==> config.mk <==
export PLATFORM = ihp-sg13g2
export DESIGN_NAME = board_mem_arbiter
export DESIGN_NICKNAME = d
export VERILOG_FILES = /design/src/rtl/board_mem_arbiter_pkg.sv /design/src/rtl/board_mem_arbiter_arb_pick.sv /design/src/rtl/board_mem_arbiter.sv
export SDC_FILE = /design/constraint.sdc
export NUM_CORES = 1
export LEC_CHECK = 0
export BUFFER_PORTS_ARGS = -buffer_cell sg13g2_buf_2
export CAP_MARGIN = 25
export CORE_UTILIZATION = 42
export CTS_CLUSTER_DIAMETER = 150
export DETAILED_ROUTE_END_ITERATION = 6
export GPL_TIMING_DRIVEN = 0
export PLACE_DENSITY = 0.82
export SETUP_SLACK_MARGIN = 0.4
export SLEW_MARGIN = 20
export SYNTH_ARGS = -nofsm -noshare
export SYNTH_HDL_FRONTEND = slang
export SYNTH_HIERARCHICAL = 1
export SYNTH_SLANG_ARGS = --single-unit
==> constraint.sdc <==
create_clock -name clk -period 2.9 [get_ports clk]
set_clock_uncertainty 0.2 [all_clocks]
set_input_delay 0.29 -clock clk [delete_from_list [all_inputs] [get_ports clk]]
set_output_delay 0.29 -clock clk [all_outputs]
set_load 0.03 [all_outputs]
==> src/rtl/board_mem_arbiter_pkg.sv <==
// Shared board-memory definitions: geometry, cell encodings, channel map and arbiter FSM states.
package board_mem_arbiter_pkg;

    localparam int BOARD_ADDR_W = 7;
    localparam int BOARD_DATA_W = 2;

    localparam logic [BOARD_DATA_W-1:0] CELL_EMPTY = 2'b00;
    localparam logic [BOARD_DATA_W-1:0] CELL_BLACK = 2'b01;
    localparam logic [BOARD_DATA_W-1:0] CELL_WHITE = 2'b10;

    localparam int CH_INIT = 0;
    localparam int CH_VALI = 1;
    localparam int CH_FLIP = 2;
    localparam int CH_VGA  = 3;

    typedef enum logic {
        ST_IDLE = 1'b0,
        ST_BUSY = 1'b1
    } arb_state_t;

endpackage

==> src/rtl/board_mem_arbiter_arb_pick.sv <==
// Combinational winner picker: fixed priority (highest index) or round-robin from a start pointer.
module arb_pick #(
    parameter int NUM_CH  = 4,
    parameter int RR_MODE = 0,
    parameter int PTR_W   = 2
) (
    input  logic [NUM_CH-1:0] req,
    input  logic [NUM_CH-1:0] exclude,
    input  logic [PTR_W-1:0]  start,
    output logic [NUM_CH-1:0] winner
);

    logic [NUM_CH-1:0] cand;
    logic              found;
    int                idx;

    // Pick one candidate; excluded channels never win.
    always_comb begin
        cand   = req & ~exclude;
        winner = '0;
        found  = 1'b0;
        idx    = 0;
        if (RR_MODE != 0) begin
            for (int i = 0; i < NUM_CH; i++) begin
                idx = (int'(start) + i) % NUM_CH;
                if (!found && cand[idx]) begin
                    winner[idx] = 1'b1;
                    found       = 1'b1;
                end
            end
        end else begin
            for (int i = 0; i < NUM_CH; i++) begin
                if (cand[i]) begin
                    winner    = '0;
                    winner[i] = 1'b1;
                end
            end
        end
    end

endmodule

==> src/rtl/board_mem_arbiter.sv <==
// Board memory arbiter: grants one channel at a time, muxes its access onto the memory
// port and routes synchronous read data back to the channel that issued the read.
module board_mem_arbiter
    import board_mem_arbiter_pkg::*;
#(
    parameter int NUM_CH   = 4,
    parameter int ADDR_W   = BOARD_ADDR_W,
    parameter int DATA_W   = BOARD_DATA_W,
    parameter int RR_MODE  = 0,
    parameter int HOLD_MAX = 0
) (
    input  logic                     clk,
    input  logic                     rst,
    input  logic [NUM_CH-1:0]        req,
    input  logic [NUM_CH*ADDR_W-1:0] addr_in,
    input  logic [NUM_CH*DATA_W-1:0] data_in,
    input  logic [NUM_CH-1:0]        wren_in,
    input  logic [DATA_W-1:0]        mem_rdata,
    output logic [NUM_CH-1:0]        gnt,
    output logic [ADDR_W-1:0]        addr_out,
    output logic [DATA_W-1:0]        data_out,
    output logic                     wren_out,
    output logic [DATA_W-1:0]        rdata,
    output logic [NUM_CH-1:0]        rvalid
);

    localparam int PTR_W = $clog2(NUM_CH);
    localparam int CNT_W = (HOLD_MAX > 0) ? $clog2(HOLD_MAX + 1) : 1;
    localparam logic [CNT_W-1:0] HOLD_TOP  = CNT_W'(HOLD_MAX);
    localparam logic [CNT_W-1:0] HOLD_LAST = CNT_W'((HOLD_MAX > 0) ? HOLD_MAX - 1 : 0);
    localparam logic [PTR_W-1:0] LAST_CH   = PTR_W'(NUM_CH - 1);

    arb_state_t        state, state_nxt;
    logic [PTR_W-1:0]  owner, last_owner, start_ptr, win_idx;
    logic [CNT_W-1:0]  hold_cnt;
    logic [NUM_CH-1:0] exclude, win;
    logic              own_req, own_wren, hold_hit, grant_new, mem_active;
    logic [DATA_W-1:0] rdata_hold;

    assign own_req   = req[owner];
    assign own_wren  = wren_in[owner];
    assign exclude   = (state == ST_BUSY) ? gnt : '0;
    assign start_ptr = (last_owner == LAST_CH) ? '0 : last_owner + 1'b1;
    assign hold_hit  = (HOLD_MAX > 0) && (hold_cnt >= HOLD_LAST);

    arb_pick #(
        .NUM_CH  (NUM_CH),
        .RR_MODE (RR_MODE),
        .PTR_W   (PTR_W)
    ) u_pick (
        .req     (req),
        .exclude (exclude),
        .start   (start_ptr),
        .winner  (win)
    );

    // Convert the one-hot winner into a channel index.
    always_comb begin
        win_idx = '0;
        for (int i = 0; i < NUM_CH; i++) begin
            if (win[i]) win_idx = PTR_W'(i);
        end
    end

    // Next state: new grant from idle, handover on release, preemption once the hold budget is spent.
    always_comb begin
        state_nxt = state;
        grant_new = 1'b0;
        unique case (state)
            ST_IDLE: begin
                if (|win) begin
                    state_nxt = ST_BUSY;
                    grant_new = 1'b1;
                end
            end
            ST_BUSY: begin
                if (!own_req) begin
                    if (|win) grant_new = 1'b1;
                    else      state_nxt = ST_IDLE;
                end else if (hold_hit && |win) begin
                    grant_new = 1'b1;
                end
            end
            default: state_nxt = ST_IDLE;
        endcase
    end

    // State, grant, owner bookkeeping and the saturating hold counter.
    always_ff @(posedge clk) begin
        if (rst) begin
            state      <= ST_IDLE;
            gnt        <= '0;
            owner      <= '0;
            last_owner <= LAST_CH;
            hold_cnt   <= '0;
        end else begin
            state <= state_nxt;
            if (grant_new) begin
                gnt        <= win;
                owner      <= win_idx;
                last_owner <= win_idx;
                hold_cnt   <= '0;
            end else if (state_nxt == ST_IDLE) begin
                gnt      <= '0;
                hold_cnt <= '0;
            end else if ((HOLD_MAX > 0) && (hold_cnt != HOLD_TOP)) begin
                hold_cnt <= hold_cnt + 1'b1;
            end
        end
    end

    // Tag a read with the issuing channel so the return follows it across a handover.
    always_ff @(posedge clk) begin
        if (rst) begin
            rvalid     <= '0;
            rdata_hold <= '0;
        end else begin
            rvalid <= (state == ST_BUSY && own_req && !own_wren) ? gnt : '0;
            if (|rvalid) rdata_hold <= mem_rdata;
        end
    end

    assign rdata = (|rvalid) ? mem_rdata : rdata_hold;

    // Only an actively requesting owner drives the memory port; reset forces it quiet.
    assign mem_active = (state == ST_BUSY) && own_req && !rst;
    assign addr_out   = mem_active ? addr_in[int'(owner)*ADDR_W +: ADDR_W] : '0;
    assign data_out   = mem_active ? data_in[int'(owner)*DATA_W +: DATA_W] : '0;
    assign wren_out   = mem_active && own_wren;

endmodule

==> results.cfg, run 1 <==
[hold_path]
min-delay-start = rst
worst_hold_path.num_cells = 2
end_point_of_the_worst_hold_path = owner[1]
worst_hold_path_type = in2reg

[floorplanning]
chipWidth_um = 100
floorplan.tapcells = 0
die_height_um = 100
die_area_um2 = 10000
fp.coreArea_um2 = 3920
io-pin-count = 68
start_util_pct = 45.4
placement_rows = 16

[drt]
routed_wirelength_um = 4780
route.vias.total = 950
drt_pass1_iterations = 4
routed_wire_length_per_instance_um = 26.5
remaining_drc_errors = 0
drtIter0Drc = 71
viasPerCell = 5.28
postRouteAntennaNets = 0

[clock_tree]
clk_root_buffer_cell = sg13g2_buf_2
clock_sink_count = 13
clk_latency_ns = 0.17
post-cts-setup-buffer-count = 0
clk_pin_slew_ns = 0.08
cts_hold_buffers = 0
tritoncts.num_buffers = 3
clock_tree_from_tritoncts = done
post_cts_resize_count = 0
htreeDepth = 1
cts-root-to-sink-buffers = 2

[power]
power.density_cell_area_nw_per_um2 = 183
power.ir.vdd_worst_mv = 1.89
reported_leakage_power_nw = 102

[worst_setup_path]
reg2reg_depth = 7
worstSetupPathType = reg2out
cp_data_required_time_ns = 2.41
cp_max_fo = 8
ff_to_ff_setup_slack_ns = 1.35
crit-reg2reg-capture = owner[1]
critical_path_arrival_ns = 1.39
worst_r2r_startpoint = state
endpoint_kind = primary output
setup.worst_path.start_class = register

[run_status]
outcome = finished, final reports clean

[logic_synthesis]
synth.yosys.warnings = 4
postSynthAreaPerCell_um2 = 19.1
mappedNetlistArea_um2 = 1780
postSynthCellCount = 93

[timing]
clock_period_minus_worst_slack_ns = 1.88
drv_fanout = 0
rsz0062_at_grt = no
hold_ws_ns = 0.0728
final_critical_path_setup_slack_ns = 1.02
finalCritPeriodShare_pct = 64.7
timing.fmax_mhz = 533
finalHoldViolCount = 0
tightestPinTransition_ns = 0.371
final-max-slew-violation-count = 0
setup_viol_count_final = 0
max_slew_margin_pct = 85.2
setup_tns_ns = 0

[grt]
grt_use_total_pct = 6.51
grt_max_degree = 9
grt_antenna_before_repair = 0
grt_overflow_total = 0
grt_first_pass_wirelength_um = 6890
grt_pass1_vias = 979

[layout]
layout-area-overhead-vs-synth_pct = 42.4
antenna_cells_inserted = 0
mostFrequentLayoutCells = 69 x sg13g2_buf_2, 22 x sg13g2_and2_1, 13 x sg13g2_dfrbpq_1, 13 x sg13g2_tiehi, 10 x sg13g2_mux4_1
layout_commonest_cell = sg13g2_buf_2
drive_above_1_share_pct = 45.6
layout.nets = 229

[placed_design]
pre_cts_ws_ns = 1.23
place.port_buffers = 66
detailed_place_hpwl_um = 4210
gp_congestion = 0.471

[run]
max-cap-violations = 0
==> how the worst max path moves through the flow <==
| stage | end | cells past startpoint | start |
|---|---|---|---|
| after global placement | owner[1] | 7 | req[3] |
| after detailed placement | data_out[0] | 6 | owner[0] |
| after CTS | data_out[0] | 6 | owner[0] |
| after floorplan | owner[1] | 7 | gnt[3] |
| after global routing | addr_out[0] | 6 | owner[0] |
| final | addr_out[1] | 6 | owner[0] |
==> per-stage QoR <==
stage	util, %	power, mW	cells	cell area, um^2
2_1_floorplan	-	0.365	105	1870
3_3_place_gp	62.9	0.403	171	2470
3_5_place_dp	63.8	0.411	176	2500
4_1_cts	64.7	0.465	180	2530
5_1_grt	64.7	0.485	180	2530
6_report	64.7	0.464	180	2530
==> routing by layer <==
layer	vias up	part of all wire [%]	wire length (um)	track usage (%)
Metal5	-	0	0	0
Metal4	0	2.3	112	0.199
Metal3	25	30	1450	7.65
Metal2	410	67	3220	19.8
Metal1	515	-	-	-
==> registers in the layout (all words and copies together) (netlist names) <==
signal      count
gnt             4
rvalid          4
owner           2
rdata_hold      2
state           1
==> critical path: stages (launching register included) <==
cell and delay (ns):
sg13g2_dfrbpq_1 0.21, sg13g2_buf_8 0.08, sg13g2_buf_4 0.10, sg13g2_buf_1 0.31, sg13g2_mux4_1 0.32, sg13g2_and2_1 0.08
sg13g2_buf_2 0.11
==> cell type report <==
| type | instances | area (um^2) |
|---|---|---|
| plain buffers | 6 | 90.7 |
| clock buffers | 3 | 27.2 |
| clock inverters | 1 | 5.44 |
| fillers | 208 | 1380 |
| inverters | 2 | 10.9 |
| multi-input cells | 71 | 1030 |
| flip-flops and latches | 13 | 637 |
| tie cells | 13 | 94.3 |
| repair buffers | 71 | 635 |
==> where the power goes <==
group / switching, mW / internal [mW]
Sequential: 0.00524 / 0.251
Clock: 0.0361 / 0.0219
Combinational: 0.0619 / 0.0881
Total: 0.103 / 0.361
Power figures use the tool's default switching activity.
==> run 2: changes to the inputs <==
==> constraint.sdc (replaced) <==
create_clock -name clk -period 1.8 [get_ports clk]
set_clock_uncertainty 0.2 [all_clocks]
set_input_delay 0.18 -clock clk [delete_from_list [all_inputs] [get_ports clk]]
set_output_delay 0.18 -clock clk [all_outputs]
set_load 0.03 [all_outputs]
==> results.cfg, run 2 (synthesis gave the netlist of run 1 again) <==
[run_status]
outcome = finished, final reports clean

[floorplanning]
die_area_um2 = 10000
io-pin-count = 68
die_height_um = 100
chipWidth_um = 100
start_util_pct = 45.4
floorplan.tapcells = 0
placement_rows = 16
fp.coreArea_um2 = 3920

[grt]
grt_first_pass_wirelength_um = 7600
grt_pass1_vias = 1062
grt_antenna_before_repair = 0
grt_overflow_total = 0
grt_max_degree = 9
grt_use_total_pct = 7.16

[power]
cell_internal_pwr_mw = 0.623
share_clk_of_total_power_pct = 11.9
power.ir.vdd_worst_mv = 2.67
power.switching_mw = 0.184
comb_power_share_pct = 36.8
power.share.switching_pct = 22.8
sequential_share_of_power_pct = 51.3
power.density_cell_area_nw_per_um2 = 281
reported_leakage_power_nw = 91.3

[timing]
clock_period_minus_worst_slack_ns = 1.60
timing.fmax_mhz = 627
drv_fanout = 0
max_slew_margin_pct = 91.5
setup_viol_count_final = 0
finalCritPeriodShare_pct = 88.6
finalHoldViolCount = 0
setup_tns_ns = 0
tightestPinTransition_ns = 0.214
rsz0062_at_grt = yes
final-max-slew-violation-count = 0

[clock_tree]
clock_tree_from_tritoncts = done
clock_sink_count = 13
clk_pin_slew_ns = 0.09
htreeDepth = 1
clk_latency_ns = 0.18
cts-root-to-sink-buffers = 2
clk_root_buffer_cell = sg13g2_buf_2
tritoncts.num_buffers = 3

[placed_design]
post-place-cells = 176
place.port_buffers = 66
detailed_place_hpwl_um = 4210
gp_congestion = 0.471
placement.cell_area_um2 = 2500

[drt]
postRouteAntennaNets = 0
drtIter0Drc = 62
viasPerCell = 5.25
remaining_drc_errors = 0
routed_wirelength_um = 5310
drt_pass1_iterations = 4
routed_wire_length_per_instance_um = 27.7
route.vias.total = 1008

[layout]
layout.nets = 241
layout-area-overhead-vs-synth_pct = 61.2
mostFrequentLayoutCells = 61 x sg13g2_buf_2, 22 x sg13g2_and2_1, 14 x sg13g2_buf_8
fin_cells = 192
reg_top3 = gnt (4), rvalid (4)
final_design_area_no_fill_um2 = 2870
drive_above_1_share_pct = 49.5
antenna_cells_inserted = 0
layout_commonest_cell = sg13g2_buf_2

[worst_setup_path]
reg2reg_depth = 11
cp_max_fo = 8
timing.critical_path.max_delay_family = buffers and inverters
worstPathCellList = buf_8 > buf_1 > buf_4 > buf_8 > mux4_1 > and2_1 > buf_8
setup.worst_path.start_class = register
cp_max_stage_delay_ns = 0.23
worstSetupPathType = reg2out
endpoint_kind = primary output
crit_path_frequent_cell = sg13g2_buf_8
cp_data_required_time_ns = 1.42
timing.critical_path.slowest_stage_cell = sg13g2_mux4_1
cp.depth = 7
critical_path_arrival_ns = 1.22
critPathBufInv = 5

[hold_path]
worst_hold_path_type = in2reg
worst_hold_path.num_cells = 5

[run]
max-cap-violations = 0
## run 2: layout make-up
type / instances / area [um^2]
tie: 13 / 94.3
buffer: 6 / 90.7
multi-input combinational: 71 / 1070
inverter: 2 / 10.9
timing repair buffer: 83 / 934
clock buffer: 3 / 27.2
fill: 180 / 1050
sequential: 13 / 640
clock inverter: 1 / 5.44
## run 2: what timing repair did
item                                   in CTS  in global routing
setup endpoints to repair                  17                 23
cloned                                      0                  0
gates resized for setup                    30                  6
hold buffers                                1                  0
pin swaps                                   2                  7
setup buffers                               7                  4
endpoints found under the hold margin       2                  0
## run 2: final timing paths
path / start / slack [ns] / end
worst min-delay path: req[0] / 0.09 / gnt[0]
worst min register to register: gnt[1] / 0.15 / rvalid[1]
worst max-delay path: owner[0] / 0.20 / addr_out[5]
worst max register to register: owner[0] / 0.27 / gnt[0]
## run 2: metal layers
layer   wire length (um)  vias to the layer above  GRT usage (%)
Metal5                 0                        -              0
Metal4               115                        0         0.0498
Metal3              1630                       24           8.52
Metal2              3570                      445           21.8
Metal1                 -                      539              -
## run 2: worst reg2reg max path: cells and delay by family (launching register included)
family	cells	stage delay [ns]
flops	1	0.22
mux	1	0.17
buf+inv	7	0.55
compound gates	2	0.20
simple gates	1	0.05
## run 2: power by group through the flow
stage                     clock network (mW)  logic (mW)  registers [mW]
after global routing                   0.110       0.315           0.415
after global placement                     0       0.230           0.420
after floorplan                            0       0.165           0.423
after CTS                             0.0957       0.282           0.412
after detailed placement                   0       0.241           0.421
final                                 0.0959       0.297           0.414
## run 2: per-stage QoR
step	hold slack [ns]	utilization, %	total power [mW]	setup WS [ns]
3_5_place_dp	0.0954	63.8	0.662	0.245
3_3_place_gp	0.0863	62.9	0.650	0.356
6_report	0.0902	73.2	0.807	0.205
5_1_grt	0.0960	73.2	0.839	0.119
2_1_floorplan	0.165	-	0.588	0.449
4_1_cts	0.0857	71.5	0.790	0.268
==> run 3: changes to the inputs <==
--- a/config.mk
+++ b/config.mk
@@ -12,7 +12,7 @@
 export DETAILED_ROUTE_END_ITERATION = 6
 export GPL_TIMING_DRIVEN = 0
 export PLACE_DENSITY = 0.82
-export SETUP_SLACK_MARGIN = 0.4
+export SETUP_SLACK_MARGIN = 0.05
 export SLEW_MARGIN = 20
 export SYNTH_ARGS = -nofsm -noshare
 export SYNTH_HDL_FRONTEND = slang
==> results.cfg, run 3 (synthesis gave the netlist of run 1 again) <==
[run_status]
outcome = finished, final reports clean

[layout]
fillCellCount = 209
reg_top3 = gnt (4), rvalid (4)
antenna_cells_inserted = 0
layout_commonest_cell = sg13g2_buf_2
final_design_area_no_fill_um2 = 2560
layout.nets = 230
mostFrequentLayoutCells = 72 x sg13g2_buf_2, 22 x sg13g2_and2_1, 13 x sg13g2_dfrbpq_1, 13 x sg13g2_tiehi, 10 x sg13g2_mux4_1
layout-area-overhead-vs-synth_pct = 43.6
drive_above_1_share_pct = 47.0

[drt]
drt_pass1_iterations = 4
routed_wire_length_per_instance_um = 26.4
wirelength_metal2_um = 3220
drtIter0Drc = 64
viasPerCell = 5.27
postRouteAntennaNets = 0
route.vias.total = 953
metal4_wirelength_um = 128
metal3_length_um = 1420
remaining_drc_errors = 0
routed_wirelength_um = 4780

[grt]
grt.metal2_usage_pct = 19.7
grt_use_metal3_pct = 7.69
grt_first_pass_wirelength_um = 6880
grt_antenna_before_repair = 0
grt_pass1_vias = 985
grt_overflow_total = 0
top_usage_layer = Metal2
grt_max_degree = 9
metal4_usage_pct = 0.199
grt_use_total_pct = 6.50

[placed_design]
detailed_place_hpwl_um = 4210
place.port_buffers = 66
pre_cts_ws_ns = 0.245
placement.cell_area_um2 = 2500
gp_congestion = 0.471

[timing]
max_slew_margin_pct = 88.3
drv_fanout = 0
finalHoldViolCount = 0
hold_ws_ns = 0.0849
timing.fmax_mhz = 624
setup_viol_count_final = 0
rsz0062_at_grt = no
setup_tns_ns = 0
tightestPinTransition_ns = 0.294
final_critical_path_setup_slack_ns = 0.197
finalCritPeriodShare_pct = 89.1
clock_period_minus_worst_slack_ns = 1.60
final-max-slew-violation-count = 0

[clock_tree]
cts-root-to-sink-buffers = 2
htreeDepth = 1
clock_tree_from_tritoncts = done
clock_sink_count = 13
tritoncts.num_buffers = 3
clk_pin_slew_ns = 0.08
clk_root_buffer_cell = sg13g2_buf_2
clk_latency_ns = 0.17

[floorplanning]
chipWidth_um = 100
start_util_pct = 45.4
die_height_um = 100
floorplan.tapcells = 0
die_area_um2 = 10000
io-pin-count = 68
placement_rows = 16
fp.coreArea_um2 = 3920

[worst_setup_path]
endpoint_kind = primary output
timing.critical_path.slowest_stage_cell = sg13g2_mux4_1
crit_path_frequent_cell = sg13g2_buf_2
critical_path_arrival_ns = 1.22
worstSetupPathType = reg2out
cp_max_fo = 8
critPathBufInv = 4
crit_start = owner[0]
cp_max_stage_delay_ns = 0.28
cp_data_required_time_ns = 1.42
worstPathCellList = buf_8 > buf_4 > buf_2 > mux4_1 > and2_1 > buf_2
worst_r2r_startpoint = state
setup.worst_path.start_class = register
timing.critical_path.max_delay_family = buffers and inverters

[run]
max-cap-violations = 0

[power]
p_total_mw = 0.748
power.density_cell_area_nw_per_um2 = 293
reported_leakage_power_nw = 101
power.ir.vdd_worst_mv = 2.08

[hold_path]
min-delay-start = req[0]
worst_hold_path_type = in2reg
run 3: changes by cell type in the layout (fill, tap and decap cells not counted), sizes merged:
cell	previous run	this run
buf	91	80
run 3: worst paths after layout:
path,cells after the start,slack (ns),end
max,6,0.20,addr_out[1]
min,5,0.08,gnt[0]
max reg2reg,7,0.23,owner[1]
min reg2reg,1,0.13,rvalid[2]
run 3: worst register-to-register path: stages, from the launching register on:
cell and delay, ns:
sg13g2_dfrbpq_1 0.25, sg13g2_and2_1 0.12, sg13g2_nor2b_2 0.16, sg13g2_nor2b_1 0.15, sg13g2_nor4_1 0.30, sg13g2_a21oi_1 0.09
sg13g2_nand2b_1 0.12, sg13g2_a21oi_2 0.07
run 3: power by group:
part           total, mW  internal, mW  switching [mW]
clock             0.0930        0.0352          0.0577
combinational      0.243         0.144          0.0994
sequential         0.412         0.404         0.00845
run 3: what timing repair did:
action / 4_1_cts / 5_1_grt
setup buffers: 0 / 0
hold buffers: 1 / 0
gates resized for setup: 1 / 2
cloned: 0 / 0
setup endpoints to repair: 7 / 8
endpoints found under the hold margin: 2 / 0
run 3: metrics by stage:
stage / util (%) / instances
after floorplan: - / 105
after CTS: 65.1 / 181
after global placement: 62.9 / 171
final: 65.2 / 181
after global routing: 65.2 / 181
after detailed placement: 63.8 / 176
run 3: metal layers:
| metal | vias up | share of wire (%) |
|---|---|---|
| Metal3 | 29 | 30 |
| Metal1 | 517 | - |
| Metal5 | - | 0.13 |
| Metal2 | 405 | 67 |
| Metal4 | 2 | 2.7 |
run 3: area by class of cell:
class,instances,area (um^2),area share (%)
Buffer,6,90.7,3.55
Clock buffer,3,27.2,1.06
Clock inverter,1,5.44,0.213
Inverter,2,10.9,0.426
Multi-Input combinational cell,71,1030,40.5
Sequential cell,13,637,24.9
Tie cell,13,94.3,3.69
Timing Repair Buffer,72,657,25.7
